==> config.mk <==
export PLATFORM = asap7
export DESIGN_NAME = booth_pp_gen
export DESIGN_NICKNAME = d
export VERILOG_FILES = /design/src/rtl/booth_pp_gen.sv
export SDC_FILE = /design/constraint.sdc
export NUM_CORES = 1
export LEC_CHECK = 0
export BUFFER_PORTS_ARGS = -buffer_cell BUFx2_ASAP7_75t_R
export CELL_PAD_IN_SITES_DETAIL_PLACEMENT = 2
export CELL_PAD_IN_SITES_GLOBAL_PLACEMENT = 2
export CORE_MARGIN = 2.5
export CORE_UTILIZATION = 37
export CORNER = BC
export DETAILED_ROUTE_END_ITERATION = 8
export PLACE_DENSITY_LB_ADDON = 0.08
export SYNTH_ARGS = -nofsm -noshare
export SYNTH_HDL_FRONTEND = slang
export SYNTH_SLANG_ARGS = --single-unit
==> constraint.sdc <==
# times in ps, capacitances in fF
create_clock -name clk -period 425 [get_ports clk]
set_input_delay 85 -clock clk [delete_from_list [all_inputs] [get_ports clk]]
set_output_delay 85 -clock clk [all_outputs]
set_load 1 [all_outputs]
==> src/rtl/booth_pp_gen.sv <==
// Radix-4 Booth partial-product generator feeding the 4:2 compressor tree, four rows per beat.
// Optional feature macro: PP_SIGNED_EN (two's complement operands, W/2 rows); default is unsigned.
module booth_pp_gen #(
  parameter int W = 16
`ifdef PP_SIGNED_EN
  , localparam int ROWS = W / 2
`else
  , localparam int ROWS = W / 2 + 1
`endif
  , localparam int BEATS  = (ROWS + 3) / 4
  , localparam int BEAT_W = $clog2(BEATS) + 1
) (
  input  logic              clk,
  input  logic              rst,
  input  logic              in_valid,
  output logic              in_ready,
  input  logic [W-1:0]      in_a,
  input  logic [W-1:0]      in_b,
  output logic              out_valid,
  input  logic              out_ready,
  output logic [2*W-1:0]    out_pp0,
  output logic [2*W-1:0]    out_pp1,
  output logic [2*W-1:0]    out_pp2,
  output logic [2*W-1:0]    out_pp3,
  output logic [BEAT_W-1:0] out_beat,
  output logic              out_last
);

`ifdef PP_SIGNED_EN
  localparam logic SIGNED_MODE = 1'b1;
`else
  localparam logic SIGNED_MODE = 1'b0;
`endif

  typedef enum logic {IDLE, EMIT} state_t;

  state_t              state_q;
  logic [W-1:0]        opA_q, opB_q;
  logic [2*W-1:0]      pp_q [4];
  logic [2*W-1:0]      pp_d [4];
  logic [BEAT_W-1:0]   beat_q, beat_d;
  logic                last_q, last_d;
  logic                valid_q;
  logic                accept;
  logic [W-1:0]        srcA, srcB;

  // Row idx = Booth digit idx times A, pre-shifted by 2*idx; rows past ROWS are padding zeros.
  function automatic logic [2*W-1:0] boothRow(input logic [W-1:0] a,
                                              input logic [W-1:0] b,
                                              input int idx);
    logic [2*W+2:0] bx;
    logic [2*W-1:0] aExt;
    logic [2*W-1:0] mag;
    logic [2:0]     triple;
    int             sel;
    aExt   = {{W{SIGNED_MODE & a[W-1]}}, a};
    bx     = {{(W+2){SIGNED_MODE & b[W-1]}}, b, 1'b0};
    sel    = (idx < ROWS) ? idx : 0;
    triple = bx[2*sel +: 3];
    case (triple)
      3'b001, 3'b010: mag = aExt;
      3'b011:         mag = aExt << 1;
      3'b100:         mag = -(aExt << 1);
      3'b101, 3'b110: mag = -aExt;
      default:        mag = '0;
    endcase
    if (idx >= ROWS) return '0;
    return mag << (2 * sel);
  endfunction

  assign in_ready  = (state_q == IDLE) | (last_q & out_ready);
  assign accept    = in_valid & in_ready;
  assign out_valid = valid_q;
  assign out_pp0   = pp_q[0];
  assign out_pp1   = pp_q[1];
  assign out_pp2   = pp_q[2];
  assign out_pp3   = pp_q[3];
  assign out_beat  = beat_q;
  assign out_last  = last_q;

  // A fresh operand pair always starts at beat 0; otherwise the next beat of the latched pair.
  always_comb begin
    srcA   = opA_q;
    srcB   = opB_q;
    beat_d = beat_q + 1'b1;
    if (accept) begin
      srcA   = in_a;
      srcB   = in_b;
      beat_d = '0;
    end
    for (int j = 0; j < 4; j++) begin
      pp_d[j] = boothRow(srcA, srcB, int'(beat_d) * 4 + j);
    end
    last_d = (beat_d == BEAT_W'(BEATS - 1));
  end

  always_ff @(posedge clk) begin
    if (rst) begin
      state_q <= IDLE;
      valid_q <= 1'b0;
      beat_q  <= '0;
      last_q  <= 1'b0;
      opA_q   <= '0;
      opB_q   <= '0;
      for (int j = 0; j < 4; j++) pp_q[j] <= '0;
    end else begin
      if (accept) begin
        opA_q <= in_a;
        opB_q <= in_b;
      end
      case (state_q)
        IDLE: begin
          if (accept) begin
            state_q <= EMIT;
            valid_q <= 1'b1;
            beat_q  <= beat_d;
            last_q  <= last_d;
            for (int j = 0; j < 4; j++) pp_q[j] <= pp_d[j];
          end
        end
        EMIT: begin
          if (out_ready) begin
            if (!last_q || accept) begin
              beat_q <= beat_d;
              last_q <= last_d;
              for (int j = 0; j < 4; j++) pp_q[j] <= pp_d[j];
            end else begin
              state_q <= IDLE;
              valid_q <= 1'b0;
              beat_q  <= '0;
              last_q  <= 1'b0;
              for (int j = 0; j < 4; j++) pp_q[j] <= '0;
            end
          end
        end
        default: begin
          state_q <= IDLE;
          valid_q <= 1'b0;
        end
      endcase
    end
  end

endmodule

==> summary.md, run 1 <==
| Metric | Value |
|---|---|
| All-Layer GR Usage | 11.0% |
| Post-synthesis sequential area ratio | 26.8% |
| CP most frequent cell | OA211x2 |
| Overall power | 2.26 mW |
| Total of flip-flops plus latches after synthesis | 148 |
| Skew-Pair Late Insertion Delay | 74 ps |
| Critical Path Max Stage Delay | 70 ps |
| Fin nets | 1529 |
| # H-tree levels | 4 |
| Data required, critical path | 492 ps |
| Worst setup EP type | flop |
| Setup TNS | 0 ps |
| Via count | 14912 |
| Hold-fix buffers, CTS | 0 |
| CTS clk-pin slew, worst paths | 15 ps |
| Minimum clock period | 391 ps |
| Antenna violation net count after detailed routing | 0 |
| CP max-delay cell | DFFHQNx1 |
| First-pass GRT wire length | 8900 µm |
| Residual DRC | 0 |
| Area occupied by multi-input gates | 101 µm² |
| Worst hold path type | input port to flop |
| CP Class | flop to flop |
| Syn-to-layout area delta | 11.8% |
| Clock Skew | 11.1 ps |
| P_leak | 120 nW |
| Final Hold Fails | 0 |
| Share of layout cells above drive strength 1 | 40.6% |
| Pre-CTS setup slack | 15.9 ps |
| Crit path buffers/inverters | 0 |
| Initial drt markers | 451 |
| First-pass DRT Iterations | 4 |
| Reg area | 43.2 µm² |
| Predominant post-synthesis flop cell | DFFHQNx1 |
| Max Freq | 2560 MHz |
| Vias in the first global route | 13194 |
| CTS tree | built |
| Via-to-Cell Ratio | 9.00 |
| Outcome | finished clean |
| CP startpoint kind | flop |
| Final instance area | 180 µm² |
| Die area | 669 µm² |
| Gates resized, CTS repair | 0 |
| Yosys cell types | 53 |
| Synth Instances | 1359 |
| Slack of the critical path | 34.0 ps |
| Clock Tree Root | BUFx4 |
| Min Hold Slack | 30.1 ps |
| PortBufs | 157 |
| Fill count | 2801 |
| RD Place Congestion | 0.603 |
| Post-CTS setup buffers | 0 |
| Worst-case clock buffer depth | 2 |
| Num rows | 76 |
| Pwr dens | 12500 nW/µm² |
| WL final | 6360 µm |
| Die width | 25.9 µm |
| CP max FO | 14 |
| Rel. slew slack | 30.3% |
| Fin. max-slew vios | 0 |
| Wire per inst | 3.84 µm |
| Post-synth ARST share | 0% |
| CTS Buf Count | 17 |
| Post-synthesis cell area | 161 µm² |
| Synth Area per Inst | 0.119 µm² |
| Final cell count without fillers | 1657 |
| Synth top area cells | DFFHQNx1, AND2x2, AO21x1 |
| Cells along the critical path | OR3x1 > AND2x2 > OA211x2 > OR4x1 > OA211x2 > AND2x4 > AO221x1 > OA21x2 > AO21x2 |
| Peak VDD IR | 0.00504 V |
| GRT Residual Overflow | 0 |
| Post-synth top area share | 26.8% |
| IO Count | 170 |
| Tcrit/Tclk final | 92.0% |
| Leading area contributor after synthesis | DFFHQNx1 |
| Die height | 25.9 µm |
| Max-cap violations | 0 |
| Starting Density | 37.8% |
| Final setup vio count | 0 |
| Largest net degree at the start of global routing | 68 |
| Least-Margin Pin Slew | 223 ps |
| Hold Crit Start | in_b[8] |
| Detailed placer's ending HPWL | 4900 µm |
| Most frequent cells in the layout | BUFx2, DFFHQNx1, AND2x2 |
| Critical path's top delay family | compound AO/OA/AOI/OAI gates |
| CTS Sinks | 148 |
| Fin util | 42.2% |
| Commonest non-fill, non-tap cell in the layout | BUFx2 |
| Core Region | 427 µm² |
| Diode count | 0 |
| Post-DP Area | 174 µm² |
| Syn. warnings | 1 |
| Crit path DAT | 458 ps |
| Post-Place Cells | 1626 |
| RSZ-0062 raised after global routing | no |
| RR Startpoint | out_beat[0] |
| Crit. Startpoint | out_beat[0] |
metal layers:
layer / GRT usage (%) / up-vias / wire length, µm
M1: - / 5242 / -
M5: 3.46 / 0 / 291
M6: 0 / 0 / 0
M2: 24.4 / 8447 / 2470
M7: 0 / - / 0
M4: 4.29 / 194 / 651
M3: 21.5 / 1029 / 2950
layout make-up:
| cell class | instances | share of cell area [%] |
|---|---|---|
| clock buffer | 20 | 2.31 |
| clock inverter | 11 | 0.938 |
| tie | 12 | 0.291 |
| timing repair buffer | 244 | 10.9 |
| multi-input combinational | 936 | 55.9 |
| tap | 152 | 2.46 |
| inverter | 134 | 3.30 |
| sequential | 148 | 23.9 |
cell usage after synthesis, drive strengths merged, types with 19 or more instances:
| master | n |
|---|---|
| AND2 | 135 |
| AND3 | 52 |
| AND4 | 31 |
| AO21 | 133 |
| AO22 | 19 |
| AO221 | 49 |
| AO32 | 85 |
| AOI21 | 20 |
| BUF | 140 |
| DFFHQN | 148 |
| INV | 134 |
| NAND2 | 62 |
| NOR2 | 25 |
| OA21 | 80 |
| OA211 | 33 |
| OAI22 | 26 |
| OR2 | 21 |
| OR3 | 40 |
registers in the layout, summed over array words and instances (netlist names):
name       flops
opA_q         16
opB_q         16
out_beat       3
out_last       1
out_valid      1
pp_q         110
state_q        1
logic make-up after synthesis:
| group | Yosys count | synth area share, % |
|---|---|---|
| buf+inv | 274 | 10.7 |
| simple gates | 395 | 22.4 |
| flops | 148 | 26.8 |
| compound gates | 520 | 38.1 |
| xor+xnor | 18 | 1.80 |
| other cells | 1 | 0.0271 |
| fa+ha+maj | 3 | 0.244 |
worst reg2reg max path, delay by kind of cell (launching register included):
| kind | cells | stage delay [ps] |
|---|---|---|
| AOI/OAI and AO/OA | 5 | 167 |
| DFF | 1 | 70 |
| and+or+nand+nor | 4 | 148 |
power by group:
group          internal [mW]  leakage (nW)  total (mW)  switching [mW]
logic                  0.467          91.1        1.07           0.608
registers              0.616          24.2       0.642          0.0260
clock network          0.297          4.82       0.540           0.243
total                   1.38           120        2.26           0.877
path summary, 6_finish.rpt:
| path | end | slack (ps) | cells past startpoint |
|---|---|---|---|
| setup / recovery | pp_q[3][29] | 34 | 9 |
| setup reg to reg | pp_q[3][29] | 34 | 9 |
| hold / removal | opB_q[8] | 30 | 2 |
| hold reg to reg | pp_q[0][15] | 36 | 1 |
(Power assumes the default switching activity.)
==> run 2: changes to the inputs <==
Settings changed: CORE_UTILIZATION 37 to 34, TNS_END_PERCENT set to 50.
Clock period 425 ps to 325 ps, I/O delays scaled along.
==> summary.md, run 2 (same netlist as run 1, synthesis figures left out) <==
| Metric | Value |
|---|---|
| WL M2 | 2660 µm |
| Via-to-Cell Ratio | 8.53 |
| Tcrit/Tclk final | 106% |
| Vias in the first global route | 14153 |
| Final setup vio count | 80 |
| Clock Skew | 27.7 ps |
| First-pass GRT wire length | 9510 µm |
| All-Layer GR Usage | 11.1% |
| CP startpoint kind | flop |
| RSZ-0062 raised after global routing | yes |
| IO Count | 170 |
| Rel. slew slack | 67.6% |
| P_leak | 150 nW |
| Die width | 26.8 µm |
| PortBufs | 157 |
| Commonest non-fill, non-tap cell in the layout | BUFx3 |
| Wire per inst | 3.69 µm |
| Regs by FF count | pp_q (110), opA_q (16), opB_q (16) |
| Antenna violation net count after detailed routing | 0 |
| RR Startpoint | out_last |
| Syn-to-layout area delta | 28.1% |
| # H-tree levels | 4 |
| Crit path DAT | 399 ps |
| Hold Crit Start | in_b[13] |
| Worst setup EP type | flop |
| M3 WL post-DR | 3280 µm |
| Max-cap violations | 0 |
| Num rows | 79 |
| Cells on worst reg2reg path | 15 |
| Max Freq | 2910 MHz |
| CP max FO | 6 |
| Most frequent cells in the layout | BUFx3, BUFx2, DFFHQNx1 |
| Die height | 26.8 µm |
| Fin nets | 1740 |
| RR Endpoint | pp_q[0][26] |
| CP Class | flop to flop |
| Share of layout cells above drive strength 1 | 50.8% |
| Max reg flops | 110 |
| Skew-Pair Late Insertion Delay | 81 ps |
| GRT Residual Overflow | 0 |
| Final instance area | 206 µm² |
| CTS Buf Count | 17 |
| Hold-fix buffers, CTS | 0 |
| Fin. max-slew vios | 0 |
| Clock Tree Root | BUFx8 |
| Failing checks | setup timing |
| RD Place Congestion | 0.631 |
| Data required, critical path | 380 ps |
| Largest Register | pp_q |
| Via count | 15986 |
| Peak VDD IR | 0.00781 V |
| CTS Sinks | 148 |
| Diode count | 0 |
| WHS Path Cells | 2 |
| M4 wire length | 692 µm |
| Worst-case clock buffer depth | 2 |
| Final Hold Fails | 0 |
| Core Region | 463 µm² |
| Initial drt markers | 519 |
| Starting Density | 34.8% |
| Pre-CTS setup slack | -47.8 ps |
| Min-Delay Endpoint | opB_q[13] |
| Fin util | 44.6% |
| Pwr dens | 17200 nW/µm² |
| CTS clk-pin slew, worst paths | 12 ps |
| Die area | 717 µm² |
| First-pass DRT Iterations | 4 |
| Outcome | finished, violations left |
| Detailed placer's ending HPWL | 5450 µm |
| CTS tree | built |
| Worst hold path type | input port to flop |
| Residual DRC | 0 |
| Worst reg-to-reg setup slack | -19 ps |
| Largest net degree at the start of global routing | 40 |
| Least-Margin Pin Slew | 104 ps |
| Post-DP Area | 193 µm² |
| Minimum clock period | 344 ps |
| WL final | 6910 µm |
| Slack of the critical path | -19.1 ps |
| Min Hold Slack | 4.54 ps |
-- run 2: cell count changes in the layout (fill, tap and decap cells not counted), moves of 6 or more --
cell | previous run | this run
BUFx3 | 78 | 236
BUFx6f | 9 | 53
BUFx10 | 16 | 0
BUFx16f | 0 | 16
AND3x1 | 50 | 41
AO21x1 | 131 | 122
AO21x2 | 2 | 11
NAND2x1 | 62 | 55
NAND2x2 | 0 | 7
AND2x2 | 133 | 127
AND2x4 | 2 | 8
BUFx2 | 157 | 163
-- run 2: critical path, stage by stage, from the launching register on --
cell and delay, ps:
DFFHQNx2 48, INVx2 8, AND3x4 19, BUFx6f 14, BUFx6f 14, OR4x1 29, BUFx6f 17, AND2x4 16
XOR2x2 26, BUFx6f 16, AND2x4 13, AO222x2 31, BUFx3 14, OAI22x1 15, NOR2x1 10, OR3x1 20
-- run 2: area by class of cell --
type,instances,area (µm²)
Fill cell,3065,257
Multi-Input combinational cell,937,103
Sequential cell,148,43.2
Timing Repair Buffer,454,41.1
Clock buffer,25,6.94
Inverter,134,6.04
Tap cell,158,4.61
Clock inverter,7,0.685
Tie cell,12,0.525
-- run 2: layer usage --
metal  vias up  part of all wire (%)  GRT usage (%)
M1        5665                     -              -
M3        1041                    47           22.1
M4         175                    10           3.63
M2        9105                    39           25.0
M5           0                   4.0           3.17
M6           0                     0              0
M7           -                     0              0
-- run 2: report_power, final --
group	total [mW]	switching (mW)	internal, mW
Sequential	0.835	0.0279	0.807
Combinational	1.72	0.886	0.839
Clock	0.986	0.345	0.641
Total	3.55	1.26	2.29
-- run 2: stage by stage --
step	setup TNS [ps]	total power [mW]	instances
floorplan	-948	1.98	1370
global placement	-3597	2.48	1814
detailed placement	-3857	2.49	1814
CTS	0	3.47	1849
global route	-889	3.63	1875
finish	-641	3.55	1875
-- run 2: timing repair --
item | CTS | global route
gates cloned | 0 | 4
gates resized for setup | 8 | 61
pin swaps | 2 | 48
setup endpoints to repair | 25 | 101
setup buffers | 3 | 22
-- run 2: how the worst max path moves through the flow --
stage	from	to	slack, ps	depth (start not counted)
2_1_floorplan	in_valid	pp_q[2][18]	-31	13
4_1_cts	out_last	pp_q[2][23]	0.1	11
3_5_place_dp	in_valid	pp_q[2][19]	-48	13
3_3_place_gp	in_valid	pp_q[2][19]	-44	13
6_report	out_last	pp_q[0][26]	-19	15
5_1_grt	out_last	pp_q[0][26]	-21	15
